[src/rtl/muldiv_unit.sv]
// Iterative unsigned MUL/MULHU/DIVU/REMU unit: radix-2 shift-add multiply and
// restoring shift-subtract divide, one operation in flight, start/busy/done handshake.
module muldiv_unit #(
  parameter int XLEN   = 32,
  parameter int REG_AW = 5
) (
  input  logic              clk,
  input  logic              rstn,
  input  logic              start,
  input  logic [1:0]        op,
  input  logic [XLEN-1:0]   src_a,
  input  logic [XLEN-1:0]   src_b,
  input  logic [REG_AW-1:0] rd_in,
  input  logic              flush,
  output logic              busy,
  output logic              done,
  output logic [XLEN-1:0]   result,
  output logic [REG_AW-1:0] rd_out,
  output logic              we_out
);
  localparam int CW = $clog2(XLEN + 1);

  typedef enum logic [1:0] {IDLE, RUN, DONE} state_e;

  state_e              state_q, state_d;
  logic [CW-1:0]       cnt_q, cnt_d;
  logic [1:0]          op_q, op_d;
  logic [XLEN-1:0]     b_q, b_d;
  logic [REG_AW-1:0]   rd_q, rd_d;
  logic [2*XLEN-1:0]   prod_q, prod_d;
  logic [XLEN:0]       rem_q, rem_d;
  logic [XLEN-1:0]     quo_q, quo_d;
  logic [XLEN-1:0]     res_q, res_d;
  logic [REG_AW-1:0]   rdo_q, rdo_d;

  logic [XLEN:0]       msum;
  logic [XLEN+1:0]     shl, diff;
  logic                ge;

  always_comb begin
    msum = {1'b0, prod_q[2*XLEN-1:XLEN]} + (prod_q[0] ? {1'b0, b_q} : '0);
    shl  = {rem_q, quo_q[XLEN-1]};
    diff = shl - {2'b00, b_q};
    // shl < 2*b always, so the top bit of diff is a clean borrow flag
    ge   = ~diff[XLEN+1];
  end

  always_comb begin
    state_d = state_q;
    cnt_d   = cnt_q;
    op_d    = op_q;
    b_d     = b_q;
    rd_d    = rd_q;
    prod_d  = prod_q;
    rem_d   = rem_q;
    quo_d   = quo_q;
    res_d   = res_q;
    rdo_d   = rdo_q;
    case (state_q)
      IDLE: begin
        if (start && !flush) begin
          state_d = RUN;
          op_d    = op;
          b_d     = src_b;
          rd_d    = rd_in;
          cnt_d   = '0;
          prod_d  = {{XLEN{1'b0}}, src_a};
          rem_d   = '0;
          quo_d   = src_a;
          if (op[1] && (src_b == '0)) begin
            // divide by zero: preload the architectural answer and skip the iterations
            cnt_d = CW'(XLEN);
            quo_d = '1;
            rem_d = {1'b0, src_a};
          end
        end
      end
      RUN: begin
        if (flush) begin
          state_d = IDLE;
        end else if (cnt_q == CW'(XLEN)) begin
          state_d = DONE;
          rdo_d   = rd_q;
          case (op_q)
            2'b00:   res_d = prod_q[XLEN-1:0];
            2'b01:   res_d = prod_q[2*XLEN-1:XLEN];
            2'b10:   res_d = quo_q;
            default: res_d = rem_q[XLEN-1:0];
          endcase
        end else begin
          cnt_d = cnt_q + 1'b1;
          if (op_q[1]) begin
            rem_d = ge ? diff[XLEN:0] : shl[XLEN:0];
            quo_d = {quo_q[XLEN-2:0], ge};
          end else begin
            prod_d = {msum, prod_q[XLEN-1:1]};
          end
        end
      end
      default: state_d = IDLE;
    endcase
  end

  always_ff @(posedge clk or negedge rstn) begin
    if (!rstn) begin
      state_q <= IDLE;
      cnt_q   <= '0;
      op_q    <= '0;
      b_q     <= '0;
      rd_q    <= '0;
      prod_q  <= '0;
      rem_q   <= '0;
      quo_q   <= '0;
      res_q   <= '0;
      rdo_q   <= '0;
    end else begin
      state_q <= state_d;
      cnt_q   <= cnt_d;
      op_q    <= op_d;
      b_q     <= b_d;
      rd_q    <= rd_d;
      prod_q  <= prod_d;
      rem_q   <= rem_d;
      quo_q   <= quo_d;
      res_q   <= res_d;
      rdo_q   <= rdo_d;
    end
  end

  assign busy   = (state_q != IDLE);
  assign done   = (state_q == DONE);
  assign we_out = done && (rdo_q != '0);
  assign result = res_q;
  assign rd_out = rdo_q;
endmodule
[config.mk]
export PLATFORM = asap7
export DESIGN_NAME = muldiv_unit
export DESIGN_NICKNAME = d
export VERILOG_FILES = /design/src/rtl/muldiv_unit.sv
export SDC_FILE = /design/constraint.sdc
export NUM_CORES = 1
export LEC_CHECK = 0
export BUFFER_PORTS_ARGS = -buffer_cell BUFx4_ASAP7_75t_R
export CAP_MARGIN = 20
export CORE_MARGIN = 1
export CORE_UTILIZATION = 55
export CORNER = WC
export DETAILED_ROUTE_END_ITERATION = 10
export PLACE_DENSITY = 0.84
export SYNTH_ARGS = -nofsm -noshare
export SYNTH_HDL_FRONTEND = slang
export SYNTH_SLANG_ARGS = --single-unit
[constraint.sdc]
# times in ps, capacitances in fF
create_clock -name clk -period 1340 [get_ports clk]
set_input_delay 268 -clock clk [delete_from_list [all_inputs] [get_ports clk]]
set_output_delay 268 -clock clk [all_outputs]
set_load 1 [all_outputs]
[asap7_excerpts/config.mk]
# Excerpt of asap7/config.mk
# The design's config.mk overrides what is set with ?=.
export DONT_USE_CELLS          = *x1p*_ASAP7* *xp*_ASAP7*
export DONT_USE_CELLS          += SDF* ICG*
export MIN_ROUTING_LAYER       ?= M2
export MIN_CLK_ROUTING_LAYER   ?= M4
export MAX_ROUTING_LAYER       ?= M7
[asap7_excerpts/tech.lef]
# Excerpt of asap7/lef/asap7_tech_1x_201209.lef
LAYER M1
  TYPE ROUTING ;
  DIRECTION VERTICAL ;
  PITCH 0.036 ;
  WIDTH 0.018 ;
END M1
LAYER M2
  TYPE ROUTING ;
  DIRECTION HORIZONTAL ;
  WIDTH 0.018 ;
  PITCH 0.045 0.036 ;
END M2
LAYER M3
  TYPE ROUTING ;
  DIRECTION VERTICAL ;
  PITCH 0.036 ;
  WIDTH 0.018 ;
END M3
LAYER M4
  TYPE ROUTING ;
  DIRECTION HORIZONTAL ;
  PITCH 0.048 ;
  WIDTH 0.024 ;
END M4
LAYER M5
  TYPE ROUTING ;
  DIRECTION VERTICAL ;
  PITCH 0.048 ;
  WIDTH 0.024 ;
END M5
LAYER M6
  TYPE ROUTING ;
  DIRECTION HORIZONTAL ;
  PITCH 0.064 ;
  WIDTH 0.032 ;
END M6
LAYER M7
  TYPE ROUTING ;
  DIRECTION VERTICAL ;
  PITCH 0.064 ;
  WIDTH 0.032 ;
  TYPE ROUTING ;
  DIRECTION VERTICAL ;
END M7
# Excerpt of asap7/lef/asap7sc7p5t_28_R_1x_220121a.lef
SITE asap7sc7p5t
  CLASS CORE ;
  SIZE 0.054 BY 0.270 ;
END asap7sc7p5t
[asap7_excerpts/setRC.tcl]
# Excerpt of asap7/setRC.tcl
# Resistance in kohm and capacitance in fF, per um of wire. Final timing uses extracted values instead.
set_layer_rc -layer M2 -resistance 4.62311E-02 -capacitance 1.84542E-01
set_layer_rc -layer M3 -resistance 3.63251E-02 -capacitance 1.53955E-01
set_layer_rc -layer M4 -resistance 2.03083E-02 -capacitance 1.89434E-01
set_layer_rc -layer M5 -resistance 1.93005E-02 -capacitance 1.71593E-01
set_layer_rc -layer M6 -resistance 1.18619E-02 -capacitance 1.76146E-01
set_layer_rc -layer M7 -resistance 1.25311E-02 -capacitance 1.47030E-01
set_wire_rc -signal -resistance 3.23151E-02 -capacitance 1.73323E-01
set_wire_rc -clock -resistance 5.13971E-02 -capacitance 1.44549E-01
[asap7_excerpts/cells.lib]
/* Parts of the Liberty data used for synthesis and timing (excerpt, values as in the source).
   Cells: for some kinds of gate, the type with the most instances after synthesis (run 1). It also
   covers part of the worst setup path after synthesis (run 1). Delay tables are given for some arcs
   of that path, cut to the rows and columns near its slews and loads. Where several tables fit an
   arc's edges, the slowest sets its delay; tables that set no delay on this path are left out.
   Units and nominal conditions, the same in each file, are given once. Other cells, attributes and
   tables are omitted. */
/* asap7/lib/NLDM/asap7sc7p5t_AO_RVT_SS_nldm_211120.lib.gz */
library (asap7sc7p5t_AO_RVT_SS_nldm_211120) {
  delay_model : table_lookup;
  capacitive_load_unit (1,ff);
  leakage_power_unit : "1pW";
  time_unit : "1ps";
  voltage_unit : "1V";
  input_threshold_pct_fall : 50;
  input_threshold_pct_rise : 50;
  nom_temperature : 100;
  nom_voltage : 0.63;
  output_threshold_pct_fall : 50;
  output_threshold_pct_rise : 50;
  slew_lower_threshold_pct_fall : 10;
  slew_lower_threshold_pct_rise : 10;
  slew_upper_threshold_pct_fall : 90;
  slew_upper_threshold_pct_rise : 90;
  operating_conditions (PVT_0P63V_100C) {
    process : 1;
    temperature : 100;
    voltage : 0.63;
  }
  lu_table_template (delay_template_7x7_x1) {
    variable_1 : input_net_transition;
    variable_2 : total_output_net_capacitance;
  }
  cell (AO21x1_ASAP7_75t_R) {
    area : 0.08748;
    leakage_power () {
      value : 1595.57;
    }
    pin (Y) {
      direction : output;
      function : "(A1 * A2) + (B)";
    }
    pin (A1) {
      direction : input;
      capacitance : 0.514506;
    }
    pin (A2) {
      direction : input;
      capacitance : 0.528252;
    }
    pin (B) {
      direction : input;
      capacitance : 0.529141;
    }
  }
  cell (AO32x1_ASAP7_75t_R) {
    area : 0.11664;
    pin (Y) {
      direction : output;
      function : "(A1 * A2 * A3) + (B1 * B2)";
      timing () {
        related_pin : "A3";
        timing_sense : positive_unate;
        timing_type : combinational;
        when : "(A1 * A2 * B1 * !B2)";
        cell_rise (delay_template_7x7_x1) {
          index_1 ("10, 20, 40");
          index_2 ("0.72, 1.44, 2.88");
          values ( \
            "34.5884, 40.4984, 50.7772", \
            "36.7287, 42.633, 52.9088", \
            "40.5242, 46.4387, 56.7447" \
          );
        }
      }
    }
    pin (A1) {
      direction : input;
      capacitance : 0.466978;
    }
    pin (A2) {
      direction : input;
      capacitance : 0.382854;
    }
    pin (A3) {
      direction : input;
      capacitance : 0.431154;
    }
    pin (B1) {
      direction : input;
      capacitance : 0.415392;
    }
    pin (B2) {
      direction : input;
      capacitance : 0.373094;
    }
  }
}
/* asap7/lib/NLDM/asap7sc7p5t_INVBUF_RVT_SS_nldm_220122.lib.gz */
library (asap7sc7p5t_INVBUF_RVT_SS_nldm_211120) {
  lu_table_template (delay_template_7x7_x1) {
    variable_1 : input_net_transition;
    variable_2 : total_output_net_capacitance;
  }
  cell (BUFx3_ASAP7_75t_R) {
    area : 0.08748;
    pin (Y) {
      direction : output;
      function : "A";
      timing () {
        related_pin : "A";
        timing_sense : positive_unate;
        timing_type : combinational;
        cell_rise (delay_template_7x7_x1) {
          index_1 ("40, 80, 160");
          index_2 ("5.76, 11.52");
          values ( \
            "44.2903, 56.9299", \
            "54.324, 67.0602", \
            "68.4197, 81.1013" \
          );
        }
      }
    }
    pin (A) {
      direction : input;
      capacitance : 0.587707;
    }
  }
  cell (INVx1_ASAP7_75t_R) {
    area : 0.04374;
    leakage_power () {
      value : 707.158;
    }
    pin (Y) {
      direction : output;
      function : "!A";
    }
    pin (A) {
      direction : input;
      capacitance : 0.578766;
    }
  }
}
/* asap7/lib/NLDM/asap7sc7p5t_OA_RVT_SS_nldm_211120.lib.gz */
library (asap7sc7p5t_OA_RVT_SS_nldm_211120) {
  lu_table_template (delay_template_7x7_x1) {
    variable_1 : input_net_transition;
    variable_2 : total_output_net_capacitance;
  }
  cell (OA222x2_ASAP7_75t_R) {
    area : 0.17496;
    pin (Y) {
      direction : output;
      function : "(A1 * B1 * C1) + (A1 * B1 * C2) + (A1 * B2 * C1) + (A1 * B2 * C2) + (A2 * B1 * C1) + (A2 * B1 * C2) + (A2 * B2 * C1) + (A2 * B2 * C2)";
      timing () {
        related_pin : "B2";
        timing_sense : positive_unate;
        timing_type : combinational;
        when : "(!A1 * A2 * !B1 * !C1 * C2)";
        cell_rise (delay_template_7x7_x1) {
          index_1 ("20, 40, 80");
          index_2 ("1.44, 2.88, 5.76");
          values ( \
            "52.7994, 59.8547, 71.3788", \
            "58.0376, 65.107, 76.6058", \
            "67.7889, 74.8705, 86.4273" \
          );
        }
      }
    }
    pin (A1) {
      direction : input;
      capacitance : 0.547698;
    }
    pin (A2) {
      direction : input;
      capacitance : 0.503609;
    }
    pin (B1) {
      direction : input;
      capacitance : 0.502966;
    }
    pin (B2) {
      direction : input;
      capacitance : 0.459645;
    }
    pin (C1) {
      direction : input;
      capacitance : 0.506426;
    }
    pin (C2) {
      direction : input;
      capacitance : 0.476348;
    }
  }
}
/* asap7/lib/NLDM/asap7sc7p5t_SEQ_RVT_SS_nldm_220123.lib */
library (asap7sc7p5t_SEQ_RVT_SS_nldm_220123) {
  lu_table_template (delay_template_7x7) {
    variable_1 : input_net_transition;
    variable_2 : total_output_net_capacitance;
  }
  cell (DFFASRHQNx1_ASAP7_75t_R) {
    area : 0.37908;
    leakage_power () {
      value : 4004.39;
    }
    pin (QN) {
      direction : output;
      function : "IQN";
      timing () {
        related_pin : "CLK";
        timing_sense : non_unate;
        timing_type : rising_edge;
        cell_rise (delay_template_7x7) {
          index_1 ("5, 10, 20");
          index_2 ("1.44, 2.88");
          values ( \
            "83.5419, 97.0244", \
            "85.3986, 98.8772", \
            "89.1247, 102.605" \
          );
        }
      }
    }
    pin (CLK) {
      direction : input;
      capacitance : 0.433982;
    }
    pin (D) {
      direction : input;
      capacitance : 0.527811;
    }
    pin (RESETN) {
      direction : input;
      capacitance : 0.704025;
    }
    pin (SETN) {
      direction : input;
      capacitance : 1.02641;
    }
    ff (IQN,IQNN) {
      clear : "!SETN";
      clocked_on : "CLK";
      next_state : "!D";
      preset : "!RESETN";
    }
  }
}
/* asap7/lib/NLDM/asap7sc7p5t_SIMPLE_RVT_SS_nldm_211120.lib.gz */
library (asap7sc7p5t_SIMPLE_RVT_SS_nldm_211120) {
  lu_table_template (delay_template_7x7_x1) {
    variable_1 : input_net_transition;
    variable_2 : total_output_net_capacitance;
  }
  cell (FAx1_ASAP7_75t_R) {
    area : 0.20412;
    pin (CON) {
      direction : output;
      function : "(!A * !B) + (!A * !CI) + (!B * !CI)";
      timing () {
        related_pin : "CI";
        timing_sense : negative_unate;
        timing_type : combinational;
        when : "(!A * B)";
        cell_rise (delay_template_7x7_x1) {
          index_1 ("10, 20, 40");
          index_2 ("1.44, 2.88, 5.76");
          values ( \
            "38.8267, 57.3897, 94.336", \
            "41.5366, 60.1928, 97.097", \
            "47.5405, 66.3862, 103.154" \
          );
        }
      }
    }
    pin (SN) {
      direction : output;
      function : "(A * B * !CI) + (A * !B * CI) + (!A * B * CI) + (!A * !B * !CI)";
    }
    pin (A) {
      direction : input;
      capacitance : 1.68142;
    }
    pin (B) {
      direction : input;
      capacitance : 1.83977;
    }
    pin (CI) {
      direction : input;
      capacitance : 1.3961;
    }
  }
  cell (NOR2x1_ASAP7_75t_R) {
    area : 0.08748;
    pin (Y) {
      direction : output;
      function : "(!A * !B)";
      timing () {
        related_pin : "B";
        timing_sense : negative_unate;
        timing_type : combinational;
        cell_fall (delay_template_7x7_x1) {
          index_1 ("10, 20, 40, 80");
          index_2 ("0.72, 1.44");
          values ( \
            "11.8605, 15.5936", \
            "15.4593, 19.281", \
            "20.5977, 25.8017", \
            "27.8939, 35.2207" \
          );
        }
      }
    }
    pin (A) {
      direction : input;
      capacitance : 0.940205;
    }
    pin (B) {
      direction : input;
      capacitance : 0.955654;
    }
  }
  cell (OR4x1_ASAP7_75t_R) {
    area : 0.10206;
    pin (Y) {
      direction : output;
      function : "(A) + (B) + (C) + (D)";
      timing () {
        related_pin : "D";
        timing_sense : positive_unate;
        timing_type : combinational;
        cell_rise (delay_template_7x7_x1) {
          index_1 ("40, 80, 160, 320");
          index_2 ("0.72, 1.44");
          values ( \
            "32.9523, 38.0242", \
            "41.9058, 47.0199", \
            "54.1391, 59.4139", \
            "70.0221, 75.8093" \
          );
        }
      }
    }
    pin (A) {
      direction : input;
      capacitance : 0.553988;
    }
    pin (B) {
      direction : input;
      capacitance : 0.50988;
    }
    pin (C) {
      direction : input;
      capacitance : 0.505853;
    }
    pin (D) {
      direction : input;
      capacitance : 0.524946;
    }
  }
}
Word-level counts from Yosys, hierarchy flattened
Index checks and enable logic that the tools add are counted.
- bits in registers: 213
- input bits: 75
- output and inout bits: 40
- logic and storage cells: 71
- add/sub/neg operators: 3
- eq/ne operators: 11
- multiplexer cells: 29
- bitwise logic cells: 2
- reduce and logical (&&, ||, !) cells: 16
- operators with widths (operator ; number):
    64-bit 2-to-1 mux ; 4
    32-bit 2-to-1 mux ; 7
    33-bit 2-to-1 mux ; 5
    64-bit one-hot mux with 2 select lines ; 1
    32-bit one-hot mux with 3 select lines ; 1
    33-bit one-hot mux with 2 select lines ; 1
    32-bit one-hot mux with 2 select lines ; 1
    34-bit by 32-bit subtractor with 34-bit output ; 1
    32-bit by 32-bit adder with 33-bit output ; 1
    32-bit zero test ; 1
    6-bit 2-to-1 mux ; 4
    6-bit one-hot mux with 2 select lines ; 1
    2-bit != test (second input constant) ; 5
    5-bit AND reduction ; 2
    6-bit by 1-bit adder with 6-bit output (second input constant) ; 1
    6-bit == test (second input constant) ; 1
    2-bit 2-to-1 mux ; 3
    5-bit nonzero test ; 1
    2-bit by 1-bit == test with 1-bit output (second input constant) ; 2
    2-bit == test (second input constant) ; 2
    2-bit zero test ; 2
    2-bit one-hot mux with 2 select lines ; 1
    2-bit AND reduction ; 2
    4-bit AND reduction ; 1
    other kinds (6) ; 10

Longest topological paths before layout
Gate-level depths: netlist (run 1).
- depth after elaboration: 6
- depth in mapped cells: 18
- depth with buffers taken out: 13

Least setup slack after synthesis (run 1)
Ideal clock, no wire load.
- path kind: flip-flop to flip-flop
- start: reg prod_q[0]
- end: reg prod_q[61]
- library setup time: 33.3 ps
- data arrival time: 906.2 ps
- required time: 1306.7 ps
- slack: 400.6 ps
- stages on the path, launching flop included: 19
- path buffers: 6
- period minus slack after synthesis: 939.4 ps
- cells stage by stage: DFFASRHQNx1 > BUFx2 > BUFx2 > BUFx2 > BUFx2 > BUFx3 > NOR2x1 > FAx1 > OR4x1 > AND4x1 > AO21x1 > AO22x1 > AO21x1 > NAND2x1 > AOI221x1 > OA222x2 > XNOR2x1 > AO32x1 > BUFx2
- cells in the longest elaborated chain, start to end: 6
- ends and longest elaborated chain (item ; line ; RTL):
    start, declared ; 30 ; logic [2*XLEN-1:0] prod_q, prod_d;
    start signal, assigned ; 122 ; prod_q <= prod_d;
    32-bit 2-to-1 mux ; 41 ; msum = {1'b0, prod_q[2*XLEN-1:XLEN]} + (prod_q[0] ? {1'b0, b_q} : '0);
    32-bit by 32-bit adder with 33-bit output ; 41 ;
    64-bit 2-to-1 mux ; 92 ; if (op_q[1]) begin
    64-bit 2-to-1 mux ; 81 ; end else if (cnt_q == CW'(XLEN)) begin
    64-bit 2-to-1 mux ; 79 ; if (flush) begin
    64-bit one-hot mux with 2 select lines ; 59 ; case (state_q)
No other way between the ends. The select of a mux whose other input is x is not followed.
A chain may end at the register's enable or synchronous reset.

Worst setup path in the final report (run 1)
Same ends and word-level chain as after synthesis.

Use of the excerpt's cells after synthesis (run 1)
- cells by type (cell type ; number ; area (µm²)):
    DFFASRHQNx1 ; 213 ; 80.744
    INVx1 ; 159 ; 6.955
    AO21x1 ; 153 ; 13.384
    NOR2x1 ; 89 ; 7.786
    AO32x1 ; 29 ; 3.383
    OR4x1 ; 28 ; 2.858
    BUFx3 ; 8 ; 0.700
    FAx1 ; 2 ; 0.408
    OA222x2 ; 2 ; 0.350
    types not in the excerpt (42) ; 1094 ; 122.968
    all cells ; 1777 ; 239.535

Worst setup path after synthesis (run 1), arc by arc
Ideal clock, no wire load.
- path kind: flip-flop to flip-flop
- clock arrival at the launching flip-flop: 0.0 ps
- arcs (cell type ; arc ; transitions ; slew at the input (ps) ; fanout ; load capacitance (fF) ; cell delay (ps)):
    DFFASRHQNx1 ; CLK to QN ; rise to rise ; 0.0 ; 5 ; 2.52 ; 91.8
    BUFx2 ; A to Y ; rise to rise ; 57.1 ; 10 ; 7.05 ; 60.3
    BUFx2 ; A to Y ; rise to rise ; 55.9 ; 10 ; 7.96 ; 63.0
    BUFx2 ; A to Y ; rise to rise ; 62.2 ; 10 ; 8.41 ; 66.1
    BUFx2 ; A to Y ; rise to rise ; 65.4 ; 10 ; 8.94 ; 68.7
    BUFx3 ; A to Y ; rise to rise ; 69.2 ; 10 ; 6.43 ; 53.1
    NOR2x1 ; B to Y ; rise to fall ; 37.8 ; 1 ; 1.40 ; 24.8
    FAx1 ; CI to CON ; fall to rise ; 38.8 ; 5 ; 2.91 ; 66.4
    OR4x1 ; D to Y ; rise to rise ; 113.2 ; 1 ; 0.53 ; 45.6
    AND4x1 ; D to Y ; rise to rise ; 16.3 ; 2 ; 0.96 ; 47.9
    AO21x1 ; A1 to Y ; rise to rise ; 26.4 ; 2 ; 0.87 ; 30.7
    AO22x1 ; A2 to Y ; rise to rise ; 19.6 ; 3 ; 1.56 ; 42.2
    AO21x1 ; A1 to Y ; rise to rise ; 31.1 ; 2 ; 1.30 ; 34.8
    NAND2x1 ; A to Y ; rise to fall ; 25.5 ; 3 ; 1.80 ; 20.9
    AOI221x1 ; B2 to Y ; fall to rise ; 24.0 ; 3 ; 1.83 ; 35.1
    OA222x2 ; B2 to Y ; rise to rise ; 55.9 ; 1 ; 1.40 ; 61.7
    XNOR2x1 ; B to Y ; rise to rise ; 24.9 ; 1 ; 0.43 ; 31.6
    AO32x1 ; A3 to Y ; rise to rise ; 21.8 ; 1 ; 0.51 ; 35.3
    BUFx2 ; A to Y ; rise to rise ; 19.1 ; 1 ; 0.53 ; 26.2
- data arrival time: 906.2 ps
- required time: 1306.7 ps
- slack: 400.6 ps

==> flow_metrics.tcl, run 1 <==
set metrics [dict create \
    n_antenna_cell 0 \
    required_ps 1455 \
    synth.avg_cell_area_um2 0.135 \
    period_share_pct 68.5 \
    globalplace.congestion 0.617 \
    relSlewSlack_pct 12.7 \
    p_per_area_nw_per_um2 3300 \
    rsz0062_at_grt "false" \
    clock-sinks 213 \
    power_frac_comb_pct 54.3 \
    path_cells "BUFx6f > NOR2x1 > FAx1 > OR4x1 > AND4x1 > AO21x1 > AO22x1 > AO21x1 > NAND2x1 > AOI221x1 > OA222x2 > XNOR2x1 > AO32x1" \
    ios 115 \
    fin_nets 2081 \
    p_int_w 0.000534 \
    dr.first_iter.drc_count 584 \
    track_usage_pct 13.0 \
    drtPass1Iterations 4 \
    synth_flop_cell "DFFASRHQNx1" \
    cts_hold_buffers 0 \
    finalClockSkew_ps 13.7 \
    path_class "flop to flop" \
    drv_slew 0 \
    drc 0 \
    synth_cell_types 51 \
    netlist_area_um2 240 \
    clockBufferDepth 3 \
    dieWidth_um 22.9 \
    ir_worst_vdd_uv 1200 \
    final_cell_mix "213 x DFFASRHQNx1, 213 x TIEHIx1, 158 x INVx1" \
    yosys_warnings 1 \
    pwr-share-seq_pct 29.6 \
    status "finished clean" \
    power.leakage_nw 2710 \
    period_minus_slack_ps 918 \
    cts_root_buffer "BUFx4" \
    async_reset_ff_share_pct 100 \
    viasPerCell 8.63 \
    critPathArrivalTime_ps 1033 \
    cts_setup_buffers 0 \
    clk_pin_slew_ps 23 \
    crit_path_max_incr_delay_ps 187 \
    hpwlAfterDp_um 4330 \
    vias 18782 \
    cap_violations 0 \
    grt_max_degree 85 \
    setup_viol 0 \
    fp.dieH_um 22.9 \
    rows 76 \
    cts_resized 0 \
    worst_pin_slew_ps 279 \
    fmax_mhz 1090 \
    coreArea_um2 427 \
    grt_pass1_vias 16028 \
    final.setup.tns_ps 0 \
    routed_wl_um 5840 \
    critPathMaxFanout 60 \
    route.detailed.wl_per_inst_um 2.68 \
    p_sw_share_pct 38.1 \
    clock_latency_ps 154 \
    drive_gt1_share_pct 35.4 \
    numCtsBuffers 28 \
    cts_tree "built" \
    yosysSeqAreaShare_pct 33.7 \
    area_growth_pct 9.76 \
    cp-start-kind "flop" \
    grt_pass1_wl_um 8820 \
    port_buffers 114 \
    initial_core_util_pct 56.1 \
    ys_ff_latch 213 \
    syn_inst 1777 \
    hp-class "flop to flop" \
    h-tree-depth 1 \
    cp_slowest_cell "DFFASRHQNx1" \
    die_area_um2 523 \
    ant_nets 0 \
    crit_path_frequent_cell "AO21x1" \
    hold_ws_ps 92.0 \
    finalHoldViolCount 0 \
    p_clk_share_pct 16.1 \
    overflow 0 \
    p_switching_w 0.000331 \
    end_kind "flop" \
]
[cell usage after synthesis, types with 23 or more instances]
master | instances | share of area (%)
BUFx2 | 135 | 4.1
XNOR2x2 | 97 | 6.5
AO32x1 | 29 | 1.4
OA211x2 | 99 | 4.8
AO222x2 | 28 | 2.0
OAI21x1 | 23 | 1.1
AO21x1 | 153 | 5.6
NOR2x1 | 89 | 3.3
NAND2x1 | 114 | 4.2
XOR2x2 | 24 | 1.6
AO221x1 | 36 | 2.2
MAJx2 | 38 | 2.1
OR2x2 | 26 | 0.95
AOI22x1 | 30 | 1.8
AND3x1 | 75 | 2.7
INVx1 | 159 | 2.9
OA21x2 | 91 | 3.9
OR3x1 | 61 | 2.2
DFFASRHQNx1 | 213 | 34
AND2x2 | 97 | 3.5
OR4x1 | 28 | 1.2
[critical path: cells and delay by family, from the launching register on]
| family | cells | cell delay, ps |
|---|---|---|
| flops | 1 | 187 |
| simple gates | 4 | 177 |
| compound gates | 6 | 278 |
| xor+xnor | 1 | 34 |
| buf+inv | 1 | 106 |
| fa+ha+maj | 1 | 80 |
[final cells by class]
class	instances	area, um^2
tie	213	9.32
sequential	213	80.7
fill	2080	164
timing repair buffer	135	13.7
clock buffer	50	7.73
inverter	159	6.97
multi-input combinational	1254	140
tap	152	4.43
[state kept, by name, summed over array words and instances (netlist names)]
register  count
rd_q          5
op_q          2
b_q          32
rd_out        5
prod_q       64
result       32
state_q       2
cnt_q         6
quo_q        32
rem_q        33
[power groups by stage]
stage	Combinational, W	Clock (W)	Sequential (W)
2_1_floorplan	0.000420	0	0.000238
3_3_place_gp	0.000458	0	0.000257
3_5_place_dp	0.000462	0	0.000258
4_1_cts	0.000464	0.000140	0.000256
5_1_grt	0.000487	0.000145	0.000260
6_report	0.000471	0.000140	0.000257
[stage by stage]
step                      instances  total power, W  util (%)  worst slack [ps]  cell area [um^2]
after floorplan                1989        0.000658         -               401               249
after global placement         2126        0.000715      59.8               432               255
after detailed placement       2126        0.000720      59.8               428               255
after CTS                      2176        0.000860      61.6               440               263
after global routing           2176        0.000892      61.6               398               263
final                          2176        0.000868      61.6               422               263
[final timing paths]
path / end / cells past startpoint / slack [ps] / from
min reg2reg: quo_q[8] / 1 / 92 / quo_q[8]
max reg2reg: prod_q[61] / 13 / 422 / prod_q[0]
max: prod_q[61] / 13 / 422 / prod_q[0]
min in group asynchronous: b_q[29] / 1 / 112 / rstn
min: quo_q[8] / 1 / 92 / quo_q[8]
max in group asynchronous: quo_q[26] / 2 / 1008 / rstn
[logic make-up (layout without fill, tap and decap cells)]
kind of cell | count (synthesis) | in the layout | synth area share [%]
compound gates | 555 | 555 | 27.2
simple gates | 523 | 523 | 19.8
buf+inv | 309 | 344 | 7.80
flops | 213 | 213 | 33.7
xor+xnor | 136 | 136 | 9.20
fa+ha+maj | 40 | 40 | 2.25
other cells | 1 | 213 | 0.0183
[per-layer routing]
metal	share of wire [%]	GRT usage (%)	wire length [um]	vias up
M1	-	-	-	6494
M2	33	32.9	1930	10272
M3	47	25.2	2750	1857
M4	18	3.74	1030	155
M5	1.9	1.81	112	4
M6	0.21	0	12	0
M7	0	0	0	-
(Power assumes the default switching activity.)
==> inputs of run 2 (changes only) <==
Settings changed: ABC_AREA set to 1.
Clock period 1340 ps to 910 ps, I/O delays scaled along.
==> run 2 against run 1 <==
Effect of this change: power up 44%; critical path type unchanged; clock-buffer cell count shrank 29; non-clock buffer count up 8.
==> flow_metrics.tcl, run 2 <==
set metrics [dict create \
    clk_pin_slew_ps 24 \
    drc 0 \
    final_cell_mix "338 x INVx1, 213 x DFFASRHQNx1, 213 x TIEHIx1" \
    yosys.area.top_type "DFFASRHQNx1" \
    drive_gt1_share_pct 22.0 \
    grt_pass1_vias 18532 \
    viasPerCell 7.90 \
    synthSimpleGateAreaFrac_pct 26.3 \
    relSlewSlack_pct 8.84 \
    worst_pin_slew_ps 292 \
    cts_resized 0 \
    numCtsBuffers 14 \
    dpl.cell_count 2572 \
    critPathMaxFanout 14 \
    synth_common_cells "344 x INVx1, 213 x DFFASRHQNx1, 201 x NOR2x1" \
    synth_most_common_cell "INVx1" \
    cap_violations 0 \
    largest_reg_flops 64 \
    synth_comb_area_leader "compound AO/OA/AOI/OAI gates" \
    dieWidth_um 23.8 \
    ios 115 \
    fp.dieH_um 23.8 \
    vias 20521 \
    n_antenna_cell 0 \
    hp-class "input port to async pin" \
    track_usage_pct 14.3 \
    r2r_cells 14 \
    cts_tree "built" \
    yosysSeqAreaShare_pct 30.8 \
    wl_m2_um 1990 \
    routed-wl-m3_um 3540 \
    post-route-util_pct 60.8 \
    ant_nets 0 \
    cp_slowest_cell "NOR2x2" \
    crit_path_max_incr_delay_ps 124 \
    cts_setup_buffers 0 \
    setup_viol 0 \
    drtPass1Iterations 5 \
    regMostFlops "prod_q" \
    netlist_area_um2 262 \
    clock-sinks 213 \
    period_share_pct 90.1 \
    num-fill-cells 2428 \
    routed_wl_um 6830 \
    required_ps 993 \
    critPathArrivalTime_ps 903 \
    fin_nets 2505 \
    reg_top3 "prod_q (64), rem_q (33)" \
    ys_top_cells_by_area "DFFASRHQNx1 31%, AOI21x1 7.0%, NOR2x1 6.7%, AO21x1 5.9%, OAI21x1 5.8%" \
    synth_top_area_share_pct 30.8 \
    hpwlAfterDp_um 5340 \
    synth-compound-area-share_pct 28.3 \
    die_area_um2 568 \
    fmax_mhz 1220 \
    drv_slew 0 \
    period_minus_slack_ps 820 \
    h-tree-depth 1 \
    coreArea_um2 470 \
    final_cells 2596 \
    path_class "flop to flop" \
    route.detailed.wl_per_inst_um 2.63 \
    syn_inst 2190 \
    synth.avg_cell_area_um2 0.120 \
    overflow 0 \
    async_reset_ff_share_pct 100 \
    rows 80 \
    power.leakage_nw 2880 \
    grt_pass1_wl_um 10300 \
    cts_root_buffer "BUFx8" \
    finalHoldViolCount 0 \
    rsz0062_at_grt "false" \
    multi_input_area_um2 156 \
    status "finished clean" \
    cts_hold_buffers 0 \
    port_buffers 114 \
    mostFrequentLayoutCell "INVx1" \
    path_cells "INVx1 > NOR2x1 > FAx1 > INVx1 > NOR2x1 > OAI21x1 > OAI21x1 > AOI21x1 > OAI21x1 > NOR3x1 > NOR2x2 > NAND2x1 > NAND2x1 > AOI21x1" \
    setup_slack_ps 90.4 \
    wl_m4_um 1070 \
    synthAdderAreaFrac_pct 0.156 \
    ff_latch_area_um2 80.7 \
    dr.first_iter.drc_count 613 \
    synth_cell_types 38 \
    clockBufferDepth 3 \
    yosys_warnings 1 \
    clock_latency_ps 120 \
    initial_core_util_pct 55.7 \
    dpl_worst_slack_ps 92.7 \
    area_growth_pct 9.03 \
    ir_worst_vdd_uv 2360 \
    crit_path_frequent_cell "OAI21x1" \
    ys_ff_latch 213 \
    synth_flop_cell "DFFASRHQNx1" \
    cp-start-kind "flop" \
    grt_max_degree 79 \
    globalplace.congestion 0.633 \
    place_area_um2 280 \
    synthXorXnorAreaFrac_pct 4.65 \
    end_kind "flop" \
    finalClockSkew_ps 11.0 \
    final.setup.tns_ps 0 \
    design_area_um2 286 \
    p_per_area_nw_per_um2 4380 \
]
run 2: cell types whose count changed after synthesis, moves of 35 or more:
cell     change
OR3x1       +35
INVx1      +185
OAI21x1    +108
AND2x2      +60
OA211x2     -84
AOI21x1    +137
XNOR2x2     -74
NAND2x1     +36
NOR2x1     +112
MAJx2       -38
run 2: cell families (layout without fill, tap and decap cells):
| group | count (synthesis) | after routing |
|---|---|---|
| other | 1 | 213 |
| XOR/XNOR | 76 | 76 |
| adder cells (fa/ha/maj) | 2 | 2 |
| AO/OA/AOI/OAI | 664 | 664 |
| flip-flops | 213 | 213 |
| buffers and inverters | 482 | 516 |
| AND/OR/NAND/NOR | 752 | 752 |
run 2: report_power, final:
group	switching [W]	internal [W]	leakage [nW]
combinational	0.000435	0.000317	2280
clock	0.0000808	0.0000986	120
sequential	0.0000774	0.000241	476
run 2: path summary, 6_finish.rpt:
| kind | start | end | slack (ps) |
|---|---|---|---|
| worst max-delay path | quo_q[31] | rem_q[3] | 90 |
| max in group asynchronous | rstn | result[4] | 640 |
| worst max register to register | quo_q[31] | rem_q[3] | 90 |
| worst min-delay path | rstn | rd_out[4] | 58 |
| min in group clk | prod_q[30] | prod_q[30] | 90 |
| worst min register to register | prod_q[30] | prod_q[30] | 90 |
run 2: metal layers:
layer | track usage, % | part of all wire, %
M4 | 3.88 | 16
M3 | 31.3 | 52
M5 | 2.65 | 3.4
M6 | 0 | 0.015
M7 | 0 | 0
M2 | 31.3 | 29
run 2: area by class of cell:
class                   count  share of cell area [%]
inverters                 349                    5.40
clock buffers              21                    1.91
repair buffers            143                    4.94
well taps                 160                    1.63
tie cells                 213                    3.26
multi-input cells        1494                    54.5
flip-flops and latches    213                    28.3
clock inverters             3                  0.0970
run 2: metrics by stage:
step / total power [W] / hold slack [ps]
2_1_floorplan: 0.000973 / 83.8
3_3_place_gp: 0.00105 / 87.5
3_5_place_dp: 0.00106 / 89.6
4_1_cts: 0.00124 / 64.2
5_1_grt: 0.00129 / 52.3
6_report: 0.00125 / 57.8
run 2: critical path: cells and delay by family, from the launching register on:
kind            cells  cell delay (ps)
flops               1              121
compound gates      5              151
fa+ha+maj           1               42
buf+inv             2               92
simple gates        6              369
==> inputs of run 3 (changes only) <==
Settings changed: ABC_AREA 1 to unset.
==> run 3 against run 2 <==
Effect of this change: die area decreased by 7.9%; critical endpoint is now rem_q[28]; largest cell class unchanged; combinational power decreased by 7.2%; cell count decreased by 16%; flip-flop and latch count unchanged; clock power increased by 9%; utilization increased by 1.1 points; critical path depth decreased by 2; register-to-register slack improved by 18 ps; final area decreased by 7.6%; sequential share of layout area increased by 2.3 points; sequential power increased by 18%.
==> flow_metrics.tcl, run 3 (synthesis gave the netlist of run 1 again) <==
set metrics [dict create \
    ir_worst_vdd_uv 1730 \
    ios 115 \
    critPathMaxFanout 9 \
    clock_latency_ps 152 \
    grt_max_degree 84 \
    finalHoldViolCount 0 \
    hpwlAfterDp_um 4490 \
    routed-wl-m3_um 2950 \
    post-route-util_pct 61.9 \
    num-fill-cells 2117 \
    rsz0062_at_grt "false" \
    end_kind "flop" \
    routed_wl_um 6060 \
    coreArea_um2 427 \
    dpl_worst_slack_ps 130 \
    setup_viol 0 \
    cap_violations 0 \
    cp_slowest_cell "DFFASRHQNx1" \
    fp.dieH_um 22.9 \
    reg2reg_from "b_q[0]" \
    h-tree-depth 1 \
    hp-class "input port to async pin" \
    period_share_pct 88.1 \
    setup_slack_ps 108 \
    cts_tree "built" \
    port_buffers 114 \
    grt_pass1_wl_um 9090 \
    globalplace.congestion 0.622 \
    regMostFlops "prod_q" \
    worst_pin_slew_ps 271 \
    ant_nets 0 \
    wl_m4_um 1030 \
    drv_slew 0 \
    r2r_setup_slack_ps 108 \
    rows 76 \
    fmax_mhz 1250 \
    period_minus_slack_ps 802 \
    final_cell_mix "213 x DFFASRHQNx1, 213 x TIEHIx1, 158 x INVx1" \
    grt_pass1_vias 16481 \
    cts_setup_buffers 0 \
    r2r_cells 12 \
    n_antenna_cell 0 \
    route.detailed.wl_per_inst_um 2.77 \
    reg_top3 "prod_q (64), rem_q (33)" \
    cts_root_buffer "BUFx4" \
    dr.first_iter.drc_count 715 \
    path_class "flop to flop" \
    cts_hold_buffers 0 \
    wl_m2_um 1910 \
    critPathArrivalTime_ps 918 \
    vias 18676 \
    cp-start-kind "flop" \
    hold_ws_ps 31.2 \
    numCtsBuffers 27 \
    critPathBufInv 1 \
    drc 0 \
    largest_reg_flops 64 \
    clk_pin_slew_ps 25 \
    status "finished clean" \
    crit_path_max_incr_delay_ps 124 \
    initial_core_util_pct 56.1 \
    drtPass1Iterations 4 \
    required_ps 1027 \
    track_usage_pct 13.5 \
    drive_gt1_share_pct 35.8 \
    final.setup.tns_ps 0 \
    area_growth_pct 10.2 \
    r2r_end "rem_q[28]" \
    dieWidth_um 22.9 \
    path_cells "INVx1 > AND2x2 > FAx1 > MAJx2 > OA21x2 > OA211x2 > OA211x2 > OA21x2 > OR3x1 > NAND2x1 > AND4x1 > OA31x2" \
    overflow 0 \
    die_area_um2 523 \
    finalClockSkew_ps 13.6 \
    cts_resized 0 \
    path_delay_family "simple AND/OR/NAND/NOR gates" \
    clock-sinks 213 \
    fin_nets 2094 \
    relSlewSlack_pct 15.2 \
    p_per_area_nw_per_um2 4830 \
    power.leakage_nw 2740 \
    viasPerCell 8.54 \
    clockBufferDepth 3 \
]
[run 3: how the worst max path moves through the flow]
stage | depth (start not counted) | start | slack (ps) | endpoint
2_1_floorplan | 18 | prod_q[0] | 2 | prod_q[61]
3_3_place_gp | 13 | prod_q[0] | 146 | prod_q[61]
3_5_place_dp | 12 | b_q[0] | 130 | rem_q[28]
4_1_cts | 12 | b_q[0] | 125 | rem_q[28]
5_1_grt | 13 | prod_q[0] | 88 | prod_q[61]
6_report | 12 | b_q[0] | 108 | rem_q[28]
[run 3: cell type report]
class	instances	area (um^2)	area share (%)
timing repair buffer	149	15.1	5.73
clock inverter	1	0.0729	0.0276
tie	213	9.32	3.53
clock buffer	47	7.20	2.73
tap	152	4.43	1.68
sequential	213	80.7	30.6
inverter	159	6.97	2.64
multi-input combinational	1254	140	53.1
[run 3: where the power goes]
| group | total [W] | internal [W] | leakage (nW) | switching [W] |
|---|---|---|---|---|
| logic | 0.000700 | 0.000372 | 2120 | 0.000327 |
| clock network | 0.000197 | 0.000117 | 134 | 0.0000804 |
| registers | 0.000377 | 0.000292 | 482 | 0.0000844 |
[run 3: stage by stage]
stage                     cells  total power [W]  instance area (um^2)
after floorplan            1989         0.000967                   249
after global placement     2138          0.00106                   256
after detailed placement   2138          0.00106                   256
after CTS                  2186          0.00126                   263
after global routing       2188          0.00131                   264
final                      2188          0.00127                   264
[run 3: layer usage]
metal,global-route usage [%],vias up,part of all wire [%]
M7,0.0214,-,0
M2,31.6,10258,32
M3,27.4,1727,49
M6,0,0,0.12
M4,4.43,166,17
M5,2.49,4,2.7
M1,-,6521,-
